File: src/rtl/rename_pkg.sv
// rtl/rename_pkg.sv - shared rename/ROB widths, tag types and ROB entry layout
package rename_pkg;

    localparam int PREG_WIDTH = 6;
    localparam int AREG_WIDTH = 5;
    localparam int ROB_DEPTH  = 16;

    typedef logic [PREG_WIDTH-1:0] preg_t;
    typedef logic [AREG_WIDTH-1:0] areg_t;

    typedef struct packed {
        logic  valid;
        logic  done;
        logic  reg_write;
        areg_t rd;
        preg_t prd;
        preg_t old_prd;
    } rob_entry_t;

endpackage

File: src/rtl/rob_ptr_ctrl.sv
// rtl/rob_ptr_ctrl.sv - ROB head/tail pointers and occupancy with full/empty
module rob_ptr_ctrl #(
    parameter int DEPTH     = 16,
    parameter int IDX_WIDTH = $clog2(DEPTH)
) (
    input  logic                 clk,
    input  logic                 rst,
    input  logic                 alloc_fire,
    input  logic                 retire_fire,
    output logic [IDX_WIDTH-1:0] head,
    output logic [IDX_WIDTH-1:0] tail,
    output logic [IDX_WIDTH:0]   count,
    output logic                 full,
    output logic                 empty
);

    logic [IDX_WIDTH-1:0] head_q, head_d;
    logic [IDX_WIDTH-1:0] tail_q, tail_d;
    logic [IDX_WIDTH:0]   count_q, count_d;

    // Pointers wrap naturally at DEPTH (power of two); count tracks the difference.
    always_comb begin
        head_d  = head_q;
        tail_d  = tail_q;
        count_d = count_q;
        if (retire_fire) head_d = head_q + IDX_WIDTH'(1);
        if (alloc_fire)  tail_d = tail_q + IDX_WIDTH'(1);
        case ({alloc_fire, retire_fire})
            2'b10:   count_d = count_q + (IDX_WIDTH+1)'(1);
            2'b01:   count_d = count_q - (IDX_WIDTH+1)'(1);
            default: count_d = count_q;
        endcase
    end

    // Pointer and occupancy registers.
    always_ff @(posedge clk or posedge rst) begin
        if (rst) begin
            head_q  <= '0;
            tail_q  <= '0;
            count_q <= '0;
        end else begin
            head_q  <= head_d;
            tail_q  <= tail_d;
            count_q <= count_d;
        end
    end

    assign head  = head_q;
    assign tail  = tail_q;
    assign count = count_q;
    assign full  = (count_q == (IDX_WIDTH+1)'(DEPTH));
    assign empty = (count_q == '0);

endmodule

File: src/rtl/rob_retire.sv
// rtl/rob_retire.sv - in-order reorder buffer with retire and free-pool release
module rob_retire #(
    parameter int PREG_WIDTH = rename_pkg::PREG_WIDTH,
    parameter int AREG_WIDTH = rename_pkg::AREG_WIDTH,
    parameter int DEPTH      = rename_pkg::ROB_DEPTH,
    parameter int IDX_WIDTH  = $clog2(DEPTH)
) (
    input  logic                  clk,
    input  logic                  rst,
    input  logic                  alloc_valid,
    output logic                  alloc_ready,
    input  logic                  alloc_reg_write,
    input  logic [AREG_WIDTH-1:0] alloc_rd,
    input  logic [PREG_WIDTH-1:0] alloc_prd,
    input  logic [PREG_WIDTH-1:0] alloc_old_prd,
    output logic [IDX_WIDTH-1:0]  alloc_idx,
    input  logic                  wb_valid,
    input  logic [IDX_WIDTH-1:0]  wb_idx,
    output logic                  retire_valid,
    output logic [AREG_WIDTH-1:0] retire_rd,
    output logic [PREG_WIDTH-1:0] retire_prd,
    output logic                  free_valid,
    output logic [PREG_WIDTH-1:0] free_preg,
    output logic [IDX_WIDTH:0]    count,
    output logic                  empty,
    output logic                  full
);

    logic                  valid_q     [DEPTH];
    logic                  done_q      [DEPTH];
    logic                  reg_write_q [DEPTH];
    logic [AREG_WIDTH-1:0] rd_q        [DEPTH];
    logic [PREG_WIDTH-1:0] prd_q       [DEPTH];
    logic [PREG_WIDTH-1:0] old_prd_q   [DEPTH];

    logic [IDX_WIDTH-1:0]  head;
    logic [IDX_WIDTH-1:0]  tail;
    logic                  alloc_fire;
    logic                  retire_fire;
    logic                  frees;

    logic                  retire_valid_q;
    logic [AREG_WIDTH-1:0] retire_rd_q;
    logic [PREG_WIDTH-1:0] retire_prd_q;
    logic                  free_valid_q;
    logic [PREG_WIDTH-1:0] free_preg_q;

    // Both decisions look only at pre-edge state, so a retire never frees a slot for a same-cycle alloc.
    assign alloc_fire  = alloc_valid && !full;
    assign retire_fire = valid_q[head] && done_q[head];
    // Writes to the zero register never took a new preg, so nothing goes back to the pool.
    assign frees       = reg_write_q[head] && (rd_q[head] != '0);

    rob_ptr_ctrl #(
        .DEPTH     (DEPTH),
        .IDX_WIDTH (IDX_WIDTH)
    ) u_ptr (
        .clk         (clk),
        .rst         (rst),
        .alloc_fire  (alloc_fire),
        .retire_fire (retire_fire),
        .head        (head),
        .tail        (tail),
        .count       (count),
        .full        (full),
        .empty       (empty)
    );

    // Entry status: wb marks done on live entries, retire clears head, alloc opens tail.
    always_ff @(posedge clk or posedge rst) begin
        if (rst) begin
            for (int i = 0; i < DEPTH; i++) begin
                valid_q[i] <= 1'b0;
                done_q[i]  <= 1'b0;
            end
        end else begin
            if (wb_valid && valid_q[wb_idx]) done_q[wb_idx] <= 1'b1;
            if (retire_fire) begin
                valid_q[head] <= 1'b0;
                done_q[head]  <= 1'b0;
            end
            if (alloc_fire) begin
                valid_q[tail] <= 1'b1;
                done_q[tail]  <= 1'b0;
            end
        end
    end

    // Entry payload is only meaningful while valid, so it carries no reset.
    always_ff @(posedge clk) begin
        if (alloc_fire) begin
            reg_write_q[tail] <= alloc_reg_write;
            rd_q[tail]        <= alloc_rd;
            prd_q[tail]       <= alloc_prd;
            old_prd_q[tail]   <= alloc_old_prd;
        end
    end

    // Single-cycle retire and free pulses; all fields read zero when idle.
    always_ff @(posedge clk or posedge rst) begin
        if (rst) begin
            retire_valid_q <= 1'b0;
            retire_rd_q    <= '0;
            retire_prd_q   <= '0;
            free_valid_q   <= 1'b0;
            free_preg_q    <= '0;
        end else begin
            retire_valid_q <= retire_fire;
            retire_rd_q    <= retire_fire ? rd_q[head]  : '0;
            retire_prd_q   <= retire_fire ? prd_q[head] : '0;
            free_valid_q   <= retire_fire && frees;
            free_preg_q    <= (retire_fire && frees) ? old_prd_q[head] : '0;
        end
    end

    assign alloc_ready  = !full;
    assign alloc_idx    = tail;
    assign retire_valid = retire_valid_q;
    assign retire_rd    = retire_rd_q;
    assign retire_prd   = retire_prd_q;
    assign free_valid   = free_valid_q;
    assign free_preg    = free_preg_q;

endmodule

File: config.mk
export PLATFORM = asap7
export DESIGN_NAME = rob_retire
export DESIGN_NICKNAME = d
export VERILOG_FILES = /design/src/rtl/rename_pkg.sv /design/src/rtl/rob_ptr_ctrl.sv /design/src/rtl/rob_retire.sv
export SDC_FILE = /design/constraint.sdc
export NUM_CORES = 1
export LEC_CHECK = 0
export ABC_AREA = 1
export BUFFER_PORTS_ARGS = -buffer_cell BUFx2_ASAP7_75t_R
export CAP_MARGIN = 20
export CORE_MARGIN = 1
export CORE_UTILIZATION = 55
export CORNER = TC
export DETAILED_ROUTE_END_ITERATION = 16
export PLACE_DENSITY = 0.82
export SLEW_MARGIN = 40
export SYNTH_ARGS = -nofsm -noshare
export SYNTH_HDL_FRONTEND = slang
export SYNTH_SLANG_ARGS = --single-unit
File: constraint.sdc
# times in ps, capacitances in fF
create_clock -name clk -period 750 [get_ports clk]
set_clock_uncertainty 5 [all_clocks]
set_input_delay 150 -clock clk [delete_from_list [all_inputs] [get_ports clk]]
set_output_delay 150 -clock clk [all_outputs]
set_load 3 [all_outputs]
==> results of run 1 <==
[cells by family after synthesis]
group,after synthesis
flops,352
simple gates,577
other cells,1
xor+xnor,8
buf+inv,301
fa+ha+maj,2
compound gates,587
[stage by stage]
stage                     instance area, um2  cells  setup slack (ps)   util  hold WS (ps)
after floorplan                          248   1891               284      -          55.0
after global placement                   247   1984               205  0.565          57.6
after detailed placement                 250   2001               213  0.571          57.4
after CTS                                261   2077               208  0.595          57.7
after global routing                     261   2077               172  0.595          58.9
final                                    261   2077               191  0.595          57.4
[critical path: stages (launching register included)]
cell	delay (ps)
DFFASRHQNx1	60
BUFx6f	36
INVx3	88
NOR2x1	31
OAI21x1	19
AOI21x1	16
NOR2x1	19
NAND2x1	12
NAND2x1	26
NOR2x2	25
FAx1	34
INVx1	23
FAx1	35
INVx1	17
NAND2x1	17
NAND2x1	11
XOR2x2	33
[area by class of cell]
type                            count  area, um2  area share
Tie cell                           64       2.80      0.0107
Clock inverter                      2      0.146    0.000560
Sequential cell                   352        108       0.415
Multi-Input combinational cell   1174        118       0.454
Timing Repair Buffer               94       8.95      0.0344
Clock buffer                       74       10.2      0.0393
Inverter                          163       7.28      0.0279
Tap cell                          154       4.49      0.0172
[registers in the layout, summed over array words and instances, names as in the netlist, 6 cells and up]
signal and cells:
reg_write_q 16, free_preg 6, old_prd_q 96, done_q 16, retire_prd 6, rd_q 80
prd_q 96, valid_q 16
[routing by layer]
layer | vias up | GRT usage
M1 | 6147 | -
M2 | 9147 | 0.284
M3 | 1121 | 0.238
M4 | 112 | 0.0236
M5 | 0 | 0.0217
M6 | 0 | 0
M7 | - | 0
[cells in the mapped netlist]
cell and count:
AOI22x1 15, NAND3x1 2, BUFx4f 3, OR3x1 34
AO21x1 110, DFFHQNx1 288, NAND2x2 5, OAI22x1 30
AO22x1 20, XOR2x2 7, NAND2x1 296, TIEHIx1 1
AND2x2 17, BUFx12f 3, XNOR2x2 1, NOR2x2 8
FAx1 2, INVx2 5, OAI21x1 67, AOI21x1 34
DFFASRHQNx1 64, AO221x1 12, OA21x2 247, OA211x2 4
AND3x2 1, INVx1 156, NOR3x1 2, BUFx6f 5
OA22x2 48, BUFx2 106, AND3x1 100, AND2x4 2
INVx3 2, BUFx3 21, AND4x1 5, NOR2x1 105
[power by group]
group	total, mW	internal (mW)	switching, mW
combinational	1.41	0.659	0.754
sequential	1.18	1.01	0.175
clock	0.446	0.248	0.198
[worst paths after layout]
check	end	slack (ps)	depth (start not counted)
min in group asynchronous	u_ptr.count[0]	68	2
max in group asynchronous	retire_prd[1]	549	3
worst max register to register	u_ptr.count[3]	191	16
worst max-delay path	u_ptr.count[3]	191	16
worst min register to register	valid_q[12]	57	1
worst min-delay path	valid_q[12]	57	1
==> results_dict.tcl, run 1 <==
set metrics [dict create \
    outcome "finished clean" \
    cts-root-buf "BUFx4" \
    nFillCells 2107 \
    die-area_um2 535 \
    drt-pass1-iter-count 5 \
    synth_simple_gate_area_frac 0.211 \
    crit_type "flop to flop" \
    drive_above_1_share 0.269 \
    crit_start "u_ptr.head[0]" \
    synthAdderAreaFrac 0.00166 \
    wl_um 5210 \
    cts_tree "done" \
    synth_xor_area_frac 0.00523 \
    synthTopCellsByArea "DFFHQNx1 34%, NAND2x1 11%, OA21x2 10%, DFFASRHQNx1 9.9%, AO21x1 3.9%" \
    clockBufferDepth 3 \
    path_max_fanout 57 \
    cts_resized 0 \
    finalHoldViolCount 0 \
    p_leak_nw 207 \
    yosysUniqueCellTypes 36 \
    clk_pin_slew_ps 15 \
    area_growth_pct 6.18 \
    grtUsageTotal 0.117 \
    vias 16500 \
    wl_m4_um 602 \
    netlist_area_um2 245 \
    dp_hpwl_um 3340 \
    rsz0062_at_grt "no" \
    cap_violations 0 \
    slew_viol_final 0 \
    port_buffers 56 \
    end_kind "flop" \
    startpoint_type "flop" \
    ys_ff_latch 352 \
    post-route-min-period_ps 559 \
    gp_congestion 0.568 \
    yosysTopAreaCell "DFFHQNx1" \
    cts_buffers 42 \
    nNetsFinal 1919 \
    coreArea_um2 438 \
    postCtsSetupBuffers 0 \
    vias_per_cell 7.96 \
    final_cell_mix "296 x NAND2x1, 288 x DFFHQNx1, 247 x OA21x2, 155 x INVx1, 110 x AO21x1" \
    max-slew-margin-rel 0.415 \
    seq_area_frac_synth 0.441 \
    routedWlPerCell_um 2.51 \
    ant_nets 0 \
    drt_iter0_drc 395 \
    grt_overflow_total 0 \
    finalSetupViolations 0 \
    setup_tns_ps 0 \
    final_common_cell "NAND2x1" \
    hold_class "flop to flop" \
    finalPower_mw 3.04 \
    fmaxAchievable_ghz 1.79 \
    yosysWarnings 1 \
    num_rows 77 \
    cts_hold_buf 0 \
    vdd_drop_max_mv 5.85 \
    critPathRequiredTime_ps 828 \
    min_from "valid_q[12]" \
    tightest_slew_ps 187 \
    syn-instance-count 1828 \
    clock_latency_ps 102 \
    grt_max_degree 58 \
    die_w_um 23.1 \
    cts_sinks 352 \
    period_share 0.746 \
    die_y_um 23.1 \
    io_pins 57 \
    grt_pass1_wl_um 8020 \
    yosysTopAreaCellShare 0.342 \
    wl_m2_um 1920 \
    num_antenna_cells 0 \
    grt_pass1_vias 14800 \
    drc 0 \
    arrival_ps 638 \
    power.density_nw_per_um2 11700 \
    highest_layer "M5" \
    syn_avg_cell_area_um2 0.134 \
    timing.rr.start "u_ptr.head[0]" \
    synth_comb_area_leader "compound AO/OA/AOI/OAI gates" \
    start_util 0.561 \
    m3_length_um 2570 \
    ctsHtreeMaxLevel 2 \
    synth_compound_area_frac 0.265 \
]
No activity file was read; power rests on OpenSTA's default activity.
==> run 2: changes to the inputs <==
--- a/config.mk
+++ b/config.mk
@@ -5,7 +5,7 @@
 export SDC_FILE = /design/constraint.sdc
 export NUM_CORES = 1
 export LEC_CHECK = 0
-export ABC_AREA = 1
+export ABC_AREA = 0
 export BUFFER_PORTS_ARGS = -buffer_cell BUFx2_ASAP7_75t_R
 export CAP_MARGIN = 20
 export CORE_MARGIN = 1
==> constraint.sdc (replaced) <==
# times in ps, capacitances in fF
create_clock -name clk -period 580 [get_ports clk]
set_clock_uncertainty 5 [all_clocks]
set_input_delay 116 -clock clk [delete_from_list [all_inputs] [get_ports clk]]
set_output_delay 116 -clock clk [all_outputs]
set_load 3 [all_outputs]
==> results_dict.tcl, run 2 <==
set metrics [dict create \
    outcome "finished clean" \
    timing.rr.start "u_ptr.head[1]" \
    r2r_cells 11 \
    seq_area_frac_synth 0.445 \
    finalHoldViolCount 0 \
    cts_tree "done" \
    final_common_cell "AO21x1" \
    die_w_um 23.0 \
    yosysTopAreaCell "DFFHQNx1" \
    ant_nets 0 \
    drt_iter0_drc 560 \
    cts-root-buf "BUFx4" \
    vdd_drop_max_mv 9.45 \
    wl_um 5450 \
    p_leak_nw 202 \
    start_util 0.558 \
    vias 17500 \
    post-route-min-period_ps 514 \
    yosysWarnings 1 \
    async_reset_ff_frac 0.182 \
    setup_tns_ps 0 \
    area_growth_pct 6.48 \
    path_max_fanout 59 \
    final_cell_mix "309 x AO21x1, 288 x DFFHQNx1, 220 x INVx1, 203 x AND3x1, 166 x OA211x2" \
    routedWlPerCell_um 2.52 \
    grt_pass1_wl_um 8300 \
    yosysMostFrequentCell "AO21x1" \
    nNetsFinal 2000 \
    num_antenna_cells 0 \
    io_pins 57 \
    grt_pass1_vias 15500 \
    startpoint_type "flop" \
    power.density_nw_per_um2 15600 \
    cts_buffers 41 \
    reg2reg_to "retire_prd[3]" \
    place_ws_ps 83.4 \
    dp_hpwl_um 3320 \
    top_regs "old_prd_q: 96 flops, prd_q: 96 flops, rd_q: 80 flops" \
    slew_viol_final 0 \
    fin_area_um2 259 \
    grt_overflow_total 0 \
    cts_resized 0 \
    arrival_ps 601 \
    die_y_um 23.0 \
    r2r_slack_ps 66 \
    m3_length_um 2670 \
    die-area_um2 530 \
    synth_ff_type "DFFHQNx1" \
    grt_max_degree 123 \
    instances_no_fill 2159 \
    drive_above_1_share 0.207 \
    fin_ws_ps 66.4 \
    clk_pin_slew_ps 16 \
    critPathRequiredTime_ps 667 \
    clockBufferDepth 3 \
    period_share 0.886 \
    wl_m2_um 1860 \
    grtUsageTotal 0.122 \
    fin_util 0.594 \
    gp_congestion 0.614 \
    num_rows 77 \
    max-slew-margin-rel 0.402 \
    ctsHtreeMaxLevel 2 \
    synthTopCellsByArea "DFFHQNx1 35%, AO21x1 11%, DFFASRHQNx1 10%, OA211x2 8.0%, AND3x1 7.3%" \
    drt-pass1-iter-count 4 \
    detailed_place.area_um2 246 \
    yosysUniqueCellTypes 34 \
    vias_per_cell 8.11 \
    netlist_area_um2 243 \
    rsz0062_at_grt "no" \
    yosys-top-cells-count "309 x AO21x1, 288 x DFFHQNx1, 222 x INVx1" \
    crit_type "flop to flop" \
    yosysTopAreaCellShare 0.345 \
    end_kind "flop" \
    drc 0 \
    syn_avg_cell_area_um2 0.126 \
    wl_m4_um 786 \
    coreArea_um2 436 \
    cts_hold_buf 0 \
    postCtsSetupBuffers 0 \
    dp.cells 2073 \
    fmaxAchievable_ghz 1.95 \
    cap_violations 0 \
    ys_ff_latch 352 \
    hold_class "input pin to async pin" \
    syn-instance-count 1924 \
    tightest_slew_ps 191 \
    port_buffers 56 \
    cts_sinks 352 \
    clock_latency_ps 102 \
    finalSetupViolations 0 \
]
-- run 2: changes by cell type after synthesis, sizes merged, moves of 30 or more --
| cell | before | now |
|---|---|---|
| OA21 | 247 | 15 |
| AO21 | 110 | 309 |
| OA211 | 4 | 166 |
| NAND2 | 301 | 157 |
| AND3 | 101 | 203 |
| INV | 163 | 224 |
| OA22 | 48 | 0 |
| OAI21 | 67 | 19 |
| NOR2 | 113 | 158 |
| OAI22 | 30 | 0 |
| OR3 | 34 | 64 |
-- run 2: stage by stage --
step | hold WS, ps | power, mW
2_1_floorplan | 50.1 | 3.22
3_3_place_gp | 52.2 | 3.38
3_5_place_dp | 52.9 | 3.42
4_1_cts | 38.0 | 3.97
5_1_grt | 32.2 | 4.14
6_report | 34.4 | 4.03
-- run 2: worst max-delay path, stage by stage (launching register included) --
cell         delay [ps]
DFFASRHQNx1          59
BUFx6f               45
BUFx6f               53
BUFx24               42
BUFx6f               43
BUFx24               42
BUFx24               38
NAND2x1              12
OA211x2              36
OR3x1                34
AND3x1               20
OA21x2               23
-- run 2: worst max path at each step --
stage / startpoint / endpoint / slack, ps / cells past startpoint
3_3_place_gp: u_ptr.head[0] / u_ptr.count[3] / 93 / 12
5_1_grt: u_ptr.head[1] / retire_prd[3] / 53 / 11
6_report: u_ptr.head[1] / retire_prd[3] / 66 / 11
2_1_floorplan: u_ptr.head[0] / u_ptr.count[3] / 102 / 13
4_1_cts: u_ptr.head[0] / u_ptr.count[3] / 79 / 12
3_5_place_dp: u_ptr.head[0] / u_ptr.count[3] / 83 / 12
-- run 2: kinds of logic after synthesis --
group	count (synthesis)	synth area share
adders and majority gates	2	0.00168
buffers and inverters	377	0.0888
other	1	0.000180
AOI/OAI and AO/OA	528	0.218
xor gates and xnor gates	9	0.00594
DFF	352	0.445
and+or+nand+nor	655	0.240
-- run 2: report_power, final --
part / internal [mW] / switching, mW / leakage, nW
Clock: 0.316 / 0.252 / 13.1
Sequential: 1.34 / 0.217 / 77.0
Combinational: 0.937 / 0.965 / 112
-- run 2: metal layers --
metal / vias to the layer above / track usage / share of wire
M5: 2 / 0.0250 / 0.023
M2: 9413 / 0.293 / 0.34
M4: 136 / 0.0261 / 0.14
M7: - / 0 / 0
M1: 6497 / - / -
M6: 0 / 0 / 0.00055
M3: 1457 / 0.249 / 0.49
-- run 2: area by class of cell --
type | count | area (um2)
clock buffers | 75 | 10.2
fillers | 2119 | 177
inverters | 224 | 9.87
well taps | 154 | 4.49
flip-flops and latches | 352 | 108
multi-input cells | 1194 | 113
tie cells | 64 | 2.80
clock inverters | 1 | 0.0729
repair buffers | 95 | 9.97
==> run 3: changes to the inputs <==
--- a/config.mk
+++ b/config.mk
@@ -12,6 +12,7 @@
 export CORE_UTILIZATION = 55
 export CORNER = TC
 export DETAILED_ROUTE_END_ITERATION = 16
+export GPL_TIMING_DRIVEN = 0
 export PLACE_DENSITY = 0.82
 export SLEW_MARGIN = 40
 export SYNTH_ARGS = -nofsm -noshare
==> constraint.sdc (replaced) <==
# times in ps, capacitances in fF
create_clock -name clk -period 610 [get_ports clk]
set_clock_uncertainty 5 [all_clocks]
set_input_delay 122 -clock clk [delete_from_list [all_inputs] [get_ports clk]]
set_output_delay 122 -clock clk [all_outputs]
set_load 3 [all_outputs]
==> results_dict.tcl, run 3 (synthesis results as in run 2) <==
set metrics [dict create \
    vdd_drop_max_mv 4.99 \
    wl_um 6720 \
    cts_tree "done" \
    coreArea_um2 436 \
    vias_per_cell 8.43 \
    final_common_cell "AO21x1" \
    clk_pin_slew_ps 16 \
    instances_no_fill 2275 \
    grtUsageTotal 0.149 \
    grt_pass1_wl_um 9750 \
    cp.buffers_inverters 4 \
    cpPeakStageDelay_ps 87 \
    num_antenna_cells 0 \
    cpMaxStageDelayCell "DFFASRHQNx1" \
    top_regs "old_prd_q: 96 flops, prd_q: 96 flops, rd_q: 80 flops" \
    drt_iter0_drc 563 \
    fin_area_um2 265 \
    dp_hpwl_um 4810 \
    cts_sinks 352 \
    die-area_um2 530 \
    clockBufferDepth 3 \
    port_buffers 56 \
    nFillCells 2275 \
    grt_max_degree 28 \
    clock_latency_ps 107 \
    path_max_fanout 10 \
    postCtsSetupBuffers 0 \
    nNetsFinal 2116 \
    finalHoldViolCount 0 \
    end_kind "flop" \
    period_share 0.910 \
    finalSetupViolations 0 \
    area_growth_pct 9.06 \
    die_y_um 23.0 \
    fmaxAchievable_ghz 1.80 \
    max-slew-margin-rel 0.655 \
    start_util 0.558 \
    cts_hold_buf 0 \
    drt-pass1-iter-count 4 \
    worstPathCellList "INVx1, BUFx2, OA211x2, NOR3x1, OR5x1, AO21x1, INVx1, FAx1, INVx1, FAx1, OR4x1, OA21x2, XNOR2x2" \
    arrival_ps 642 \
    gp_congestion 0.650 \
    p_leak_nw 207 \
    cts_resized 0 \
    crit_family "buffers and inverters" \
    r2r_slack_ps 55 \
    cts_buffers 41 \
    num_rows 77 \
    io_pins 57 \
    ctsHtreeMaxLevel 2 \
    ant_nets 0 \
    drive_above_1_share 0.250 \
    vias 19200 \
    power.density_nw_per_um2 14900 \
    crit_type "flop to flop" \
    grt_overflow_total 0 \
    setup_tns_ps 0 \
    rsz0062_at_grt "no" \
    final_cell_mix "309 x AO21x1, 288 x DFFHQNx1, 221 x INVx1, 210 x BUFx2, 203 x AND3x1" \
    critPathRequiredTime_ps 697 \
    tightest_slew_ps 110 \
    routedWlPerCell_um 2.95 \
    die_w_um 23.0 \
    outcome "finished clean" \
    grt_pass1_vias 16600 \
    cts-root-buf "BUFx4" \
    dp.cells 2199 \
    hold_class "input pin to async pin" \
    drc 0 \
    startpoint_type "flop" \
    detailed_place.area_um2 255 \
    cap_violations 0 \
    timing.hold.ws_ps 18.8 \
    slew_viol_final 0 \
    path_common_cell "INVx1" \
    post-route-min-period_ps 555 \
]
run 3: cell types whose count changed in the layout (fill, tap and decap cells not counted), sizes merged:
| cell | change |
|---|---|
| BUF | +112 |
| INV | +4 |
run 3: cell type report:
| type | count | area (um2) | area share |
|---|---|---|---|
| Buffer | 153 | 11.8 | 0.0444 |
| Tie cell | 64 | 2.80 | 0.0106 |
| Tap cell | 154 | 4.49 | 0.0169 |
| Clock inverter | 5 | 0.408 | 0.00154 |
| Clock buffer | 71 | 9.64 | 0.0363 |
| Timing Repair Buffer | 58 | 4.72 | 0.0178 |
| Sequential cell | 352 | 108 | 0.408 |
| Multi-Input combinational cell | 1194 | 113 | 0.427 |
| Inverter | 224 | 9.86 | 0.0372 |
run 3: per-layer routing:
layer	vias up	share of wire	wire (um)	track usage
M2	10300	0.32	2120	0.347
M3	1918	0.48	3230	0.304
M7	-	0	0	0
M1	6729	-	-	-
M4	218	0.17	1160	0.0483
M5	11	0.029	195	0.0294
M6	0	0.0025	17	0
run 3: stage by stage:
step,power (mW),setup slack (ps),utilization
floorplan,3.06,132,-
finish,3.94,54.8,0.609
detailed placement,3.38,67.0,0.586
global placement,3.35,72.5,0.584
CTS,3.90,63.6,0.609
global route,4.03,39.6,0.609
run 3: worst register-to-register path, delay by kind of cell (launching register included):
kind,cells,stage delay [ps]
AO/OA/AOI/OAI,3,95
XOR/XNOR,1,28
flip-flops,1,87
buffers and inverters,4,145
adder cells (fa/ha/maj),2,61
AND/OR/NAND/NOR,3,119
run 3: report_power, final:
group / leakage, nW / switching [mW] / total, mW / internal (mW)
registers: 77.0 / 0.203 / 1.48 / 1.28
clock network: 12.8 / 0.250 / 0.539 / 0.288
logic: 117 / 1.01 / 1.92 / 0.911
run 3: worst paths after layout:
check / start / endpoint / cells past startpoint
min in group clk: valid_q[5] / valid_q[5] / 1
worst max-delay path: u_ptr.head[0] / u_ptr.count[3] / 13
worst min register to register: valid_q[5] / valid_q[5] / 1
worst max register to register: u_ptr.head[0] / u_ptr.count[3] / 13
worst min-delay path: rst / retire_prd[3] / 2
max in group asynchronous: rst / valid_q[10] / 4
